`config.mk`:
```
export PLATFORM = ihp-sg13g2
export DESIGN_NAME = shift_seq_ctrl_flat
export DESIGN_NICKNAME = d
export VERILOG_FILES = /design/src/rtl/shift_ctrl_pkg.sv /design/src/rtl/shift_seq_ctrl_if.sv /design/src/rtl/shift_step_unit.sv /design/src/rtl/shift_seq_ctrl.sv /design/src/flat_wrapper.sv
export SDC_FILE = /design/constraint.sdc
export NUM_CORES = 1
export LEC_CHECK = 0
export BUFFER_PORTS_ARGS = -buffer_cell sg13g2_buf_2
export CAP_MARGIN = 10
export CORE_MARGIN = 22
export CORE_UTILIZATION = 58
export CTS_CLUSTER_SIZE = 6
export DETAILED_ROUTE_END_ITERATION = 10
export GPL_TIMING_DRIVEN = 0
export PLACE_DENSITY = 0.92
export SLEW_MARGIN = 20
export SYNTH_ARGS = -nofsm -noshare
export SYNTH_HDL_FRONTEND = slang
export SYNTH_HIERARCHICAL = 1
export SYNTH_SLANG_ARGS = --single-unit
```
`constraint.sdc`:
```
create_clock -name clk -period 1.8 [get_ports clk]
set_input_delay 0.45 -clock clk [delete_from_list [all_inputs] [get_ports clk]]
set_output_delay 0.45 -clock clk [all_outputs]
set_load 0.05 [all_outputs]
```
`src/rtl/shift_ctrl_pkg.sv`:
```
// Shared encodings for the multi-cycle shift sequencer: operation codes,
// FSM states and the step-size constants used by the step datapath.
package shift_ctrl_pkg;

    typedef enum logic [1:0] {
        OP_SLL = 2'b00,
        OP_SRL = 2'b01,
        OP_SRA = 2'b10,
        OP_ROL = 2'b11
    } op_t;

    typedef enum logic [1:0] {
        S_IDLE = 2'd0,
        S_RUN  = 2'd1,
        S_DONE = 2'd2
    } state_t;

    localparam logic [2:0] STEP1 = 3'd1;
    localparam logic [2:0] STEP2 = 3'd2;
    localparam logic [2:0] STEP4 = 3'd4;

endpackage

```
`src/rtl/shift_seq_ctrl_if.sv`:
```
// Request/result bundle between the pipeline control (master) and the
// shift sequencer (slave).
interface shift_seq_ctrl_if #(
    parameter int WIDTH = 32,
    parameter int SHW   = 5
) ();
    import shift_ctrl_pkg::*;

    logic             start;
    op_t              op;
    logic [WIDTH-1:0] in_data;
    logic [SHW-1:0]   shamt;
    logic             busy;
    logic             done;
    logic [WIDTH-1:0] out_data;

    modport master (
        output start, op, in_data, shamt,
        input  busy, done, out_data
    );

    modport slave (
        input  start, op, in_data, shamt,
        output busy, done, out_data
    );

endinterface

```
`src/rtl/shift_step_unit.sv`:
```
// Combinational fixed-distance shifter: moves a value by 1, 2 (or 4 when
// SHIFT_STEP4_EN is defined) bit positions according to the operation.
module shift_step_unit
    import shift_ctrl_pkg::*;
#(
    parameter int WIDTH = 32
) (
    input  logic [WIDTH-1:0] i_data,
    input  op_t              i_op,
    input  logic [2:0]       i_step,
    output logic [WIDTH-1:0] o_data
);

`ifdef SHIFT_STEP4_EN
    localparam int NLEG = 3;
`else
    localparam int NLEG = 2;
`endif

    // Leg gi shifts by 2**gi bits; the sequencer picks one leg per cycle.
    logic [WIDTH-1:0] w_leg [NLEG];

    genvar gi;
    generate
        for (gi = 0; gi < NLEG; gi++) begin : g_leg
            localparam int K = 1 << gi;
            assign w_leg[gi] =
                (i_op == OP_SLL) ? (i_data << K) :
                (i_op == OP_SRL) ? (i_data >> K) :
                (i_op == OP_SRA) ? WIDTH'($signed(i_data) >>> K) :
                                   {i_data[WIDTH-1-K:0], i_data[WIDTH-1:WIDTH-K]};
        end
    endgenerate

    always_comb begin
        o_data = w_leg[0];
        if (i_step == STEP2) o_data = w_leg[1];
`ifdef SHIFT_STEP4_EN
        if (i_step == STEP4) o_data = w_leg[2];
`endif
    end

endmodule

```
`src/rtl/shift_seq_ctrl.sv`:
```
// Multi-cycle shift sequencer: captures a request, applies greedy 2/1-bit
// steps (4/2/1 with SHIFT_STEP4_EN) until the amount is consumed, pulses done.
module shift_seq_ctrl
    import shift_ctrl_pkg::*;
#(
    parameter int WIDTH = 32,
    parameter int SHW   = 5
) (
    input  logic            clk,
    input  logic            rst,
    shift_seq_ctrl_if.slave bus
);

    state_t           r_state;
    op_t              r_op;
    logic [WIDTH-1:0] r_work;
    logic [SHW-1:0]   r_rem;
    logic             r_busy;
    logic             r_done;

    logic [2:0]       w_step;
    logic [SHW-1:0]   w_rem_next;
    logic [WIDTH-1:0] w_stepped;

    // Largest available step that does not overshoot the remaining amount.
    always_comb begin
        w_step = STEP1;
        if (r_rem >= SHW'(2)) w_step = STEP2;
`ifdef SHIFT_STEP4_EN
        if (r_rem >= SHW'(4)) w_step = STEP4;
`endif
        w_rem_next = r_rem - SHW'(w_step);
    end

    shift_step_unit #(
        .WIDTH (WIDTH)
    ) u_step (
        .i_data (r_work),
        .i_op   (r_op),
        .i_step (w_step),
        .o_data (w_stepped)
    );

    always_ff @(posedge clk) begin
        if (rst) begin
            r_state <= S_IDLE;
            r_op    <= OP_SLL;
            r_work  <= '0;
            r_rem   <= '0;
            r_busy  <= 1'b0;
            r_done  <= 1'b0;
        end else begin
            case (r_state)
                S_IDLE: begin
                    if (bus.start) begin
                        r_op   <= bus.op;
                        r_work <= bus.in_data;
                        r_rem  <= bus.shamt;
                        r_busy <= 1'b1;
                        if (bus.shamt == '0) begin
                            r_state <= S_DONE;
                            r_done  <= 1'b1;
                        end else begin
                            r_state <= S_RUN;
                        end
                    end
                end
                S_RUN: begin
                    r_work <= w_stepped;
                    r_rem  <= w_rem_next;
                    if (w_rem_next == '0) begin
                        r_state <= S_DONE;
                        r_done  <= 1'b1;
                    end
                end
                S_DONE: begin
                    r_done  <= 1'b0;
                    r_busy  <= 1'b0;
                    r_state <= S_IDLE;
                end
                default: begin
                    r_state <= S_IDLE;
                end
            endcase
        end
    end

    // Result holds in the working register through DONE and IDLE.
    assign bus.busy     = r_busy;
    assign bus.done     = r_done;
    assign bus.out_data = r_work;

endmodule

```
`src/flat_wrapper.sv`:
```
// flat-port wrapper written by rule: the top's interface ports become plain ports
module shift_seq_ctrl_flat import shift_ctrl_pkg::*;
#(
    parameter int WIDTH = 32,
    parameter int SHW   = 5
)
  (clk, rst, bus_start, bus_op, bus_in_data, bus_shamt, bus_busy, bus_done, bus_out_data);
  shift_seq_ctrl_if #(.WIDTH(WIDTH), .SHW(SHW)) bus_i ();
  input  logic clk;
  input  logic rst;
  input wire logic [$bits(bus_i.start)-1:0] bus_start;
  input wire logic [$bits(bus_i.op)-1:0] bus_op;
  input wire logic [$bits(bus_i.in_data)-1:0] bus_in_data;
  input wire logic [$bits(bus_i.shamt)-1:0] bus_shamt;
  output wire logic [$bits(bus_i.busy)-1:0] bus_busy;
  output wire logic [$bits(bus_i.done)-1:0] bus_done;
  output wire logic [$bits(bus_i.out_data)-1:0] bus_out_data;
  assign bus_i.start = bus_start;
  assign bus_i.op = bus_op;
  assign bus_i.in_data = bus_in_data;
  assign bus_i.shamt = bus_shamt;
  assign bus_busy = bus_i.busy;
  assign bus_done = bus_i.done;
  assign bus_out_data = bus_i.out_data;
  shift_seq_ctrl #(.WIDTH(WIDTH), .SHW(SHW)) u_core (.clk(clk), .rst(rst), .bus(bus_i));
endmodule
```
==> flow_summary.yaml, run 1 <==
hold_path:
  hold_path.class: "flop to flop"
  hold_depth: 1
final_layout:
  multi_input_area_mm2: 0.00366
  fin_cells: 488
  fillers: 482
  n_antenna_cell: 0
  post-route-util: 0.728
  syn2layout_area_growth_pct: 20.7
  nets: 527
  seq_area_mm2: 0.00211
  drive_gt1_frac: 0.373
cts:
  numCtsBuffers: 9
  htreeDepth: 3
  clk_latency_ps: 230
  clkTransAtPathRegs_ps: 50
  holdBufCountCts: 0
  cts_buffer_depth: 2
  cts_tree: "done"
  clkSinkCount: 43
  clockRootBuffer: "buf_4"
global_routing:
  grtUsageTotal: 0.0847
  grt_pass1_wl_mm: 21.1
  use_metal3: 0.124
  overflow: 0
  grt.metal2_usage: 0.228
  gr-max-usage-layer: "Metal2"
  grt_pass1_vias: 3084
  grt_max_degree: 9
  use_metal4: 0.000631
  antenna_found_initial: 0
yosys:
  ys_types: 40
  synth_cells: 332
  synth_area_leader_cell: "dfrbpq_1"
  synthFlopType: "dfrbpq_1"
  syn_area_mm2: 0.00647
  yosys_register_bits: 43
  synth.top_cells.by_count: "dfrbpq_1 (43), nor2_1 (43), mux2_1 (30)"
  synth_top_area_frac: 0.325
  netlist_top_cells_area: "dfrbpq_1 (33%), mux4_1 (16%), mux2_1 (8.4%)"
  avgSynthCellArea_um2: 19.5
  ys_warn_count: 5
  ys_seq_area_frac: 0.325
die:
  dieArea_mm2: 0.0224
  core_mm2: 0.0107
  row_count: 27
  num_io_pins: 76
  initial_core_util: 0.603
  n_tap_cell: 0
  fp.dieW_um: 150
  die_h_um: 150
power_and_ir_drop:
  p_leak_nw: 240
  pwr-share-seq: 0.481
  p_sw_frac: 0.291
  combPwrFrac: 0.389
  p_per_area_mw_per_mm2: 413
  switchingPower_w: 0.000939
  ir_drop_v: 0.00514
  power_frac_clock: 0.130
  p_int_w: 0.00229
routing:
  drt-total-wl_mm: 13.7
  drt_pass1_iterations: 4
  num_vias: 3007
  drc_errors: 0
  wl_metal4_um: 579
  wl_metal2_mm: 7.56
  dr_wl_metal3_mm: 5.58
  drtIter0Drc: 157
  post_drt_wl_per_cell_um: 28.1
  vias_per_cell: 6.16
  antenna_left: 0
setup_path:
  cp_max_fo: 8
  worstSetupEndpointType: "flop"
  worstRegToRegCells: 11
  path_cells: "nor4_2 -> buf_2 -> nor2_2 -> nand2_2 -> buf_8 -> buf_16 -> buf_2 -> mux4_1 -> mux2_2 -> nor2_1 -> nor3_1"
  cp_slowest_cell: "mux4_1"
  worstSetupPathType: "flop to flop"
  worstPathRequired_ps: 1900
  arrival_ps: 1850
  crit_top_cell: "buf_2"
  cpPeakStageDelay_ps: 270
  critPathLaunchType: "flop"
timing:
  fin_setup_tns_ps: 0
  period_needed_ps: 1750
  drv_fanout: 0
  slew_violations: 0
  tightest_slew_ps: 270
  fmax_ghz: 0.573
  min_period_over_period: 0.970
  finalHoldViolCount: 0
  final.setup.worst_slack_ps: 54.5
  worst_hold_slack_ps: 317
  slew_headroom: 0.892
  fin_skew_ps: 6.14
  setup_viol: 0
placed_design:
  port_buffers: 75
  place_ws_ps: -187
  dp.cells: 472
  dp_hpwl_mm: 11.0
  gp_congestion: 0.517
run_status:
  status: "finished, final reports clean"
run:
  drv_cap: 0
==> final cells by class <==
type	instances	share of cell area
clock buffers	9	0.0167
plain buffers	25	0.0778
multi-input cells	248	0.469
repair buffers	100	0.112
flip-flops and latches	43	0.270
tie cells	44	0.0409
inverters	14	0.0109
clock inverters	5	0.00348
==> metal layers <==
layer	up-vias	share of wire
Metal5	-	0
Metal4	0	0.042
Metal3	114	0.41
Metal1	1526	-
Metal2	1367	0.55
==> cells in the final DEF (no fill, tap or decap), types with 2 or more instances in the layout <==
cell type	netlist	layout
buf_2	5	87
nor2_1	43	43
dfrbpq_1	43	43
tiehi	1	43
mux2_1	30	30
nor2_2	28	28
mux4_1	28	28
nor3_2	27	27
buf_1	4	22
o21ai_1	18	18
inv_1	12	16
buf_4	2	11
a21oi_1	11	11
buf_16	8	8
nand2b_1	8	8
nand2_1	7	7
nor3_1	7	7
buf_8	6	6
mux2_2	6	6
nor4_1	4	4
a221oi_1	4	4
a21o_1	4	4
or2_1	3	3
nor2b_1	3	3
a22oi_1	3	3
inv_2	1	2
nand4_1	2	2
and2_1	2	2
==> registers in the layout (all words and copies together), names as in the netlist <==
name                 flops
u_core/r_rem             5
u_core/r_state           2
u_core/bus.busy          1
u_core/bus.out_data     32
u_core/bus.done          1
u_core/r_op              2
==> final timing paths <==
kind                        start                      end  slack [ps]
hold / removal    u_core/bus.done          u_core/bus.done         320
setup reg to reg  u_core/r_rem[1]  u_core/bus.out_data[19]          50
setup / recovery  u_core/r_rem[1]  u_core/bus.out_data[19]          50
hold reg to reg   u_core/bus.done          u_core/bus.done         320
==> logic make-up (layout without fill, tap and decap cells) <==
group	after synthesis	in the layout	share of synthesized area
compound gates	41	41	0.0647
xor+xnor	2	2	0.00448
buf+inv	39	153	0.107
flops	43	43	0.325
mux	64	64	0.267
other cells	2	44	0.00224
simple gates	141	141	0.229
==> stage by stage <==
stage	cell area, um^2	total power [W]
finish	7810	0.00323
global route	7810	0.00336
CTS	7800	0.00323
detailed placement	7630	0.00280
global placement	7460	0.00273
floorplan	6780	0.00252
==> critical path, delay by kind of cell, from the launching register on <==
| family | cells | cell delay [ps] |
|---|---|---|
| buf+inv | 4 | 520 |
| simple gates | 5 | 440 |
| mux | 2 | 410 |
| flops | 1 | 250 |
==> power by group through the flow <==
stage	Clock (W)	Combinational [W]	Sequential, W
2_1_floorplan	0	0.000840	0.00168
3_3_place_gp	0	0.00117	0.00156
3_5_place_dp	0	0.00124	0.00157
4_1_cts	0.000435	0.00124	0.00155
5_1_grt	0.000469	0.00133	0.00157
6_report	0.000421	0.00126	0.00155
==> what timing repair did <==
item                                    CTS  global route
setup buffers                             1             1
resized for setup                         3             4
endpoints found under the setup margin   21            20
pin swaps                                 1             1
cloned                                    0             0
Note: power is estimated with default switching activity, not from simulation.
==> run 2, diff against run 1 <==
Settings changed: ABC_AREA set to 1, CORE_UTILIZATION 58 to 57, PLACE_DENSITY 0.92 to 0.91.
==> flow_summary.yaml, run 2 <==
run_status:
  status: "finished, final reports clean"
timing:
  setup_viol: 0
  tightest_slew_ps: 422
  fmax_ghz: 0.640
  grt_setup_unrepaired: "false"
  period_needed_ps: 1560
  slew_violations: 0
  slew_headroom: 0.832
  drv_fanout: 0
  fin_setup_tns_ps: 0
  fin_skew_ps: 5.13
  finalHoldViolCount: 0
  min_period_over_period: 0.868
routing:
  antenna_left: 0
  drt-total-wl_mm: 15.2
  drtIter0Drc: 331
  drt_pass1_iterations: 5
  post_drt_wl_per_cell_um: 22.4
  num_vias: 3903
  drc_errors: 0
  vias_per_cell: 5.77
hold_path:
  hold_path.class: "flop to flop"
global_routing:
  grt_pass1_vias: 3820
  grt_max_degree: 9
  grt_pass1_wl_mm: 24.1
  grtUsageTotal: 0.0964
  overflow: 0
  antenna_found_initial: 0
die:
  n_tap_cell: 0
  dieArea_mm2: 0.0220
  core_mm2: 0.0106
  row_count: 27
  initial_core_util: 0.583
  num_io_pins: 76
  fp.dieW_um: 148
  die_h_um: 148
final_layout:
  largest_register_ffs: 32
  syn2layout_area_growth_pct: 22.4
  seq_area_mm2: 0.00211
  post-route-util: 0.714
  multi_input_area_mm2: 0.00356
  layout_commonest_cell: "nand2_1"
  layout_common_cells: "nand2_1 (175), buf_2 (87), a21oi_1 (76), buf_1 (45)"
  drive_gt1_frac: 0.214
  n_antenna_cell: 0
  fillers: 567
  nets: 716
setup_path:
  critPathLaunchType: "flop"
  worstSetupPathType: "flop to flop"
  arrival_ps: 1660
  worstPathRequired_ps: 1900
  cp_max_fo: 8
  worstSetupEndpointType: "flop"
  r2r_setup_slack_ps: 240
yosys:
  synth_cells: 512
  synth_area_leader_cell: "dfrbpq_1"
  synth_most_common_cell: "nand2_1"
  synth_top_area_frac: 0.340
  synthFlopType: "dfrbpq_1"
  netlist_top_cells_area: "dfrbpq_1 (34%), nand2_1 (20%), a21oi_1 (11%)"
  ys_seq_area_frac: 0.340
  syn_area_mm2: 0.00620
  synth.top_cells.by_count: "nand2_1 (175), a21oi_1 (76), dfrbpq_1 (43)"
  ys_warn_count: 5
  ys_types: 24
  avgSynthCellArea_um2: 12.1
  yosys_register_bits: 43
cts:
  numCtsBuffers: 9
  clkTransAtPathRegs_ps: 50
  clockRootBuffer: "buf_4"
  cts_tree: "done"
  clkSinkCount: 43
  post-cts-setup-buffers: 0
  cts_buffer_depth: 2
  clk_latency_ps: 240
  holdBufCountCts: 0
  ctsResizeCount: 0
  htreeDepth: 3
power_and_ir_drop:
  p_leak_nw: 228
  p_per_area_mw_per_mm2: 464
  ir_drop_v: 0.00504
run:
  drv_cap: 0
placed_design:
  gp_congestion: 0.505
  port_buffers: 75
  dp_hpwl_mm: 12.5
[run 2: final cells by class]
type                            instances  area share
Clock inverter                          5     0.00359
Sequential cell                        43       0.278
Buffer                                 35      0.0586
Multi-Input combinational cell        419       0.469
Clock buffer                            9      0.0172
Inverter                               13     0.00980
Timing Repair Buffer                  109       0.122
Tie cell                               44      0.0421
[run 2: per-stage QoR]
| step | hold WS (ps) | area [um^2] | std cells | setup slack [ps] | total power, W |
|---|---|---|---|---|---|
| floorplan | 288 | 6500 | 554 | 676 | 0.00265 |
| global placement | 274 | 7180 | 629 | 462 | 0.00297 |
| detailed placement | 293 | 7430 | 663 | 151 | 0.00309 |
| CTS | 306 | 7590 | 677 | 273 | 0.00352 |
| global route | 332 | 7590 | 677 | 117 | 0.00372 |
| finish | 305 | 7590 | 677 | 238 | 0.00352 |
[run 2: power breakdown]
| group | internal, W | switching [W] |
|---|---|---|
| clock | 0.000192 | 0.000231 |
| sequential | 0.00150 | 0.000127 |
| combinational | 0.000530 | 0.000940 |
[run 2: kinds of logic after synthesis]
logic type      share of synthesized area
flops                               0.340
buf+inv                            0.0837
compound gates                      0.174
simple gates                        0.398
other cells                       0.00234
xor+xnor                          0.00234
[run 2: per-layer routing]
metal | track usage | wire length (um) | up-vias
Metal1 | - | - | 1990
Metal2 | 0.249 | 7520 | 1711
Metal3 | 0.145 | 6590 | 202
Metal4 | 0.00575 | 1060 | 0
Metal5 | 0 | 0 | -
[run 2: final timing paths]
kind,start,end,cells after the start
worst max-delay path,u_core/r_op[1],u_core/bus.out_data[15],9
worst min register to register,u_core/bus.busy,u_core/bus.busy,2
worst max register to register,u_core/r_op[1],u_core/bus.out_data[15],9
worst min-delay path,u_core/bus.busy,u_core/bus.busy,2
[run 2: worst max-delay path: stages (launching register included)]
cell and delay [ps]:
dfrbpq_1 230, xnor2_1 370, buf_8 180, buf_1 230, nand2_2 100, nand2_1 50
nand2_1 50, nand2_1 40, a21oi_1 70, a21oi_1 110
==> run 3, diff against run 2 <==
Settings changed: RECOVER_POWER set to 25.
==> flow_summary.yaml, run 3 (synthesized netlist as in run 2, its figures left out) <==
run_status:
  status: "finished, final reports clean"
final_layout:
  nets: 716
  syn2layout_area_growth_pct: 21.9
  fin_cells: 677
  layout_common_cells: "nand2_1 (175), a21oi_1 (76), buf_2 (70), buf_1 (62)"
  post-route-util: 0.711
  drive_gt1_frac: 0.189
  layout_commonest_cell: "nand2_1"
  largest_register_ffs: 32
  n_antenna_cell: 0
cts:
  post-cts-setup-buffers: 0
  numCtsBuffers: 9
  cts_buffer_depth: 2
  htreeDepth: 3
  clkSinkCount: 43
  cts_tree: "done"
  holdBufCountCts: 0
  clockRootBuffer: "buf_4"
  ctsResizeCount: 0
  clk_latency_ps: 240
  clkTransAtPathRegs_ps: 50
die:
  fp.dieW_um: 148
  n_tap_cell: 0
  core_mm2: 0.0106
  die_h_um: 148
  initial_core_util: 0.583
  dieArea_mm2: 0.0220
  row_count: 27
  num_io_pins: 76
timing:
  period_needed_ps: 1560
  slew_headroom: 0.832
  fin_skew_ps: 5.41
  grt_setup_unrepaired: "false"
  drv_fanout: 0
  fmax_ghz: 0.642
  setup_viol: 0
  slew_violations: 0
  fin_setup_tns_ps: 0
  min_period_over_period: 0.865
  finalHoldViolCount: 0
  tightest_slew_ps: 421
setup_path:
  worstSetupPathType: "flop to flop"
  cp_max_fo: 8
  worstPathRequired_ps: 1900
  crit_top_cell: "nand2_1"
  arrival_ps: 1660
  worstSetupEndpointType: "flop"
  path_cells: "xnor2_1 -> buf_8 -> buf_1 -> nand2_2 -> nand2_1 -> nand2_1 -> nand2_1 -> a21oi_1 -> a21oi_1"
  critPathLaunchType: "flop"
  cp_slowest_cell: "xnor2_1"
  cpPeakStageDelay_ps: 370
power_and_ir_drop:
  p_sw_frac: 0.371
  pwr-share-seq: 0.463
  combPwrFrac: 0.416
  switchingPower_w: 0.00130
  p_leak_nw: 228
  ir_drop_v: 0.00492
  p_int_w: 0.00221
  p_per_area_mw_per_mm2: 464
  power_frac_clock: 0.121
run:
  drv_cap: 0
placed_design:
  dp.cells: 663
  dp_hpwl_mm: 12.5
  port_buffers: 75
  gp_congestion: 0.505
routing:
  drtIter0Drc: 339
  antenna_left: 0
  dr_wl_metal3_mm: 6.58
  drt_pass1_iterations: 4
  num_vias: 3946
  post_drt_wl_per_cell_um: 22.4
  vias_per_cell: 5.83
  wl_metal2_mm: 7.61
  wl_metal4_um: 978
  drc_errors: 0
  drt-total-wl_mm: 15.2
hold_path:
  hold_path.class: "flop to flop"
global_routing:
  antenna_found_initial: 0
  grt_max_degree: 9
  overflow: 0
  grt_pass1_vias: 3820
  grtUsageTotal: 0.0964
  grt_pass1_wl_mm: 24.1
run 3: changes by cell type in the layout (fill, tap and decap cells not counted):
cell and delta:
buf_1 +17, buf_2 -17
run 3: power groups by stage:
stage | Combinational, W | Clock, W | Sequential (W)
final | 0.00146 | 0.000425 | 0.00163
after global routing | 0.00159 | 0.000480 | 0.00164
after CTS | 0.00146 | 0.000440 | 0.00162
after detailed placement | 0.00145 | 0 | 0.00164
after global placement | 0.00134 | 0 | 0.00164
after floorplan | 0.000839 | 0 | 0.00181
run 3: worst max-delay path: cells and delay by family (launching register included):
family	cells	cell delay (ps)
compound gates	2	180
simple gates	4	240
flops	1	230
xor+xnor	1	370
buf+inv	2	410
run 3: cell type report:
class | count | area [um^2]
inverter | 13 | 74.4
sequential | 43 | 2110
fill | 573 | 3070
buffer | 35 | 445
tie | 44 | 319
clock inverter | 5 | 27.2
multi-input combinational | 419 | 3560
timing repair buffer | 109 | 896
clock buffer | 9 | 131
run 3: worst paths after layout:
kind	startpoint	slack (ps)	cells after the start	endpoint
max	u_core/r_op[1]	240	9	u_core/bus.out_data[15]
min	u_core/bus.busy	300	2	u_core/bus.busy
max reg2reg	u_core/r_op[1]	240	9	u_core/bus.out_data[15]
min reg2reg	u_core/bus.busy	300	2	u_core/bus.busy
run 3: layer usage:
metal,track usage,share of wire,up-vias
Metal5,0,0.00046,-
Metal3,0.145,0.43,204
Metal4,0.00575,0.064,2
Metal2,0.249,0.50,1747
Metal1,-,-,1993
run 3: metrics by stage:
stage	instance area [um^2]	worst slack, ps	hold WS, ps	power (W)
2_1_floorplan	6500	676	288	0.00265
3_3_place_gp	7180	462	274	0.00297
3_5_place_dp	7430	151	293	0.00309
4_1_cts	7590	273	306	0.00352
5_1_grt	7560	117	332	0.00371
6_report	7560	242	305	0.00351
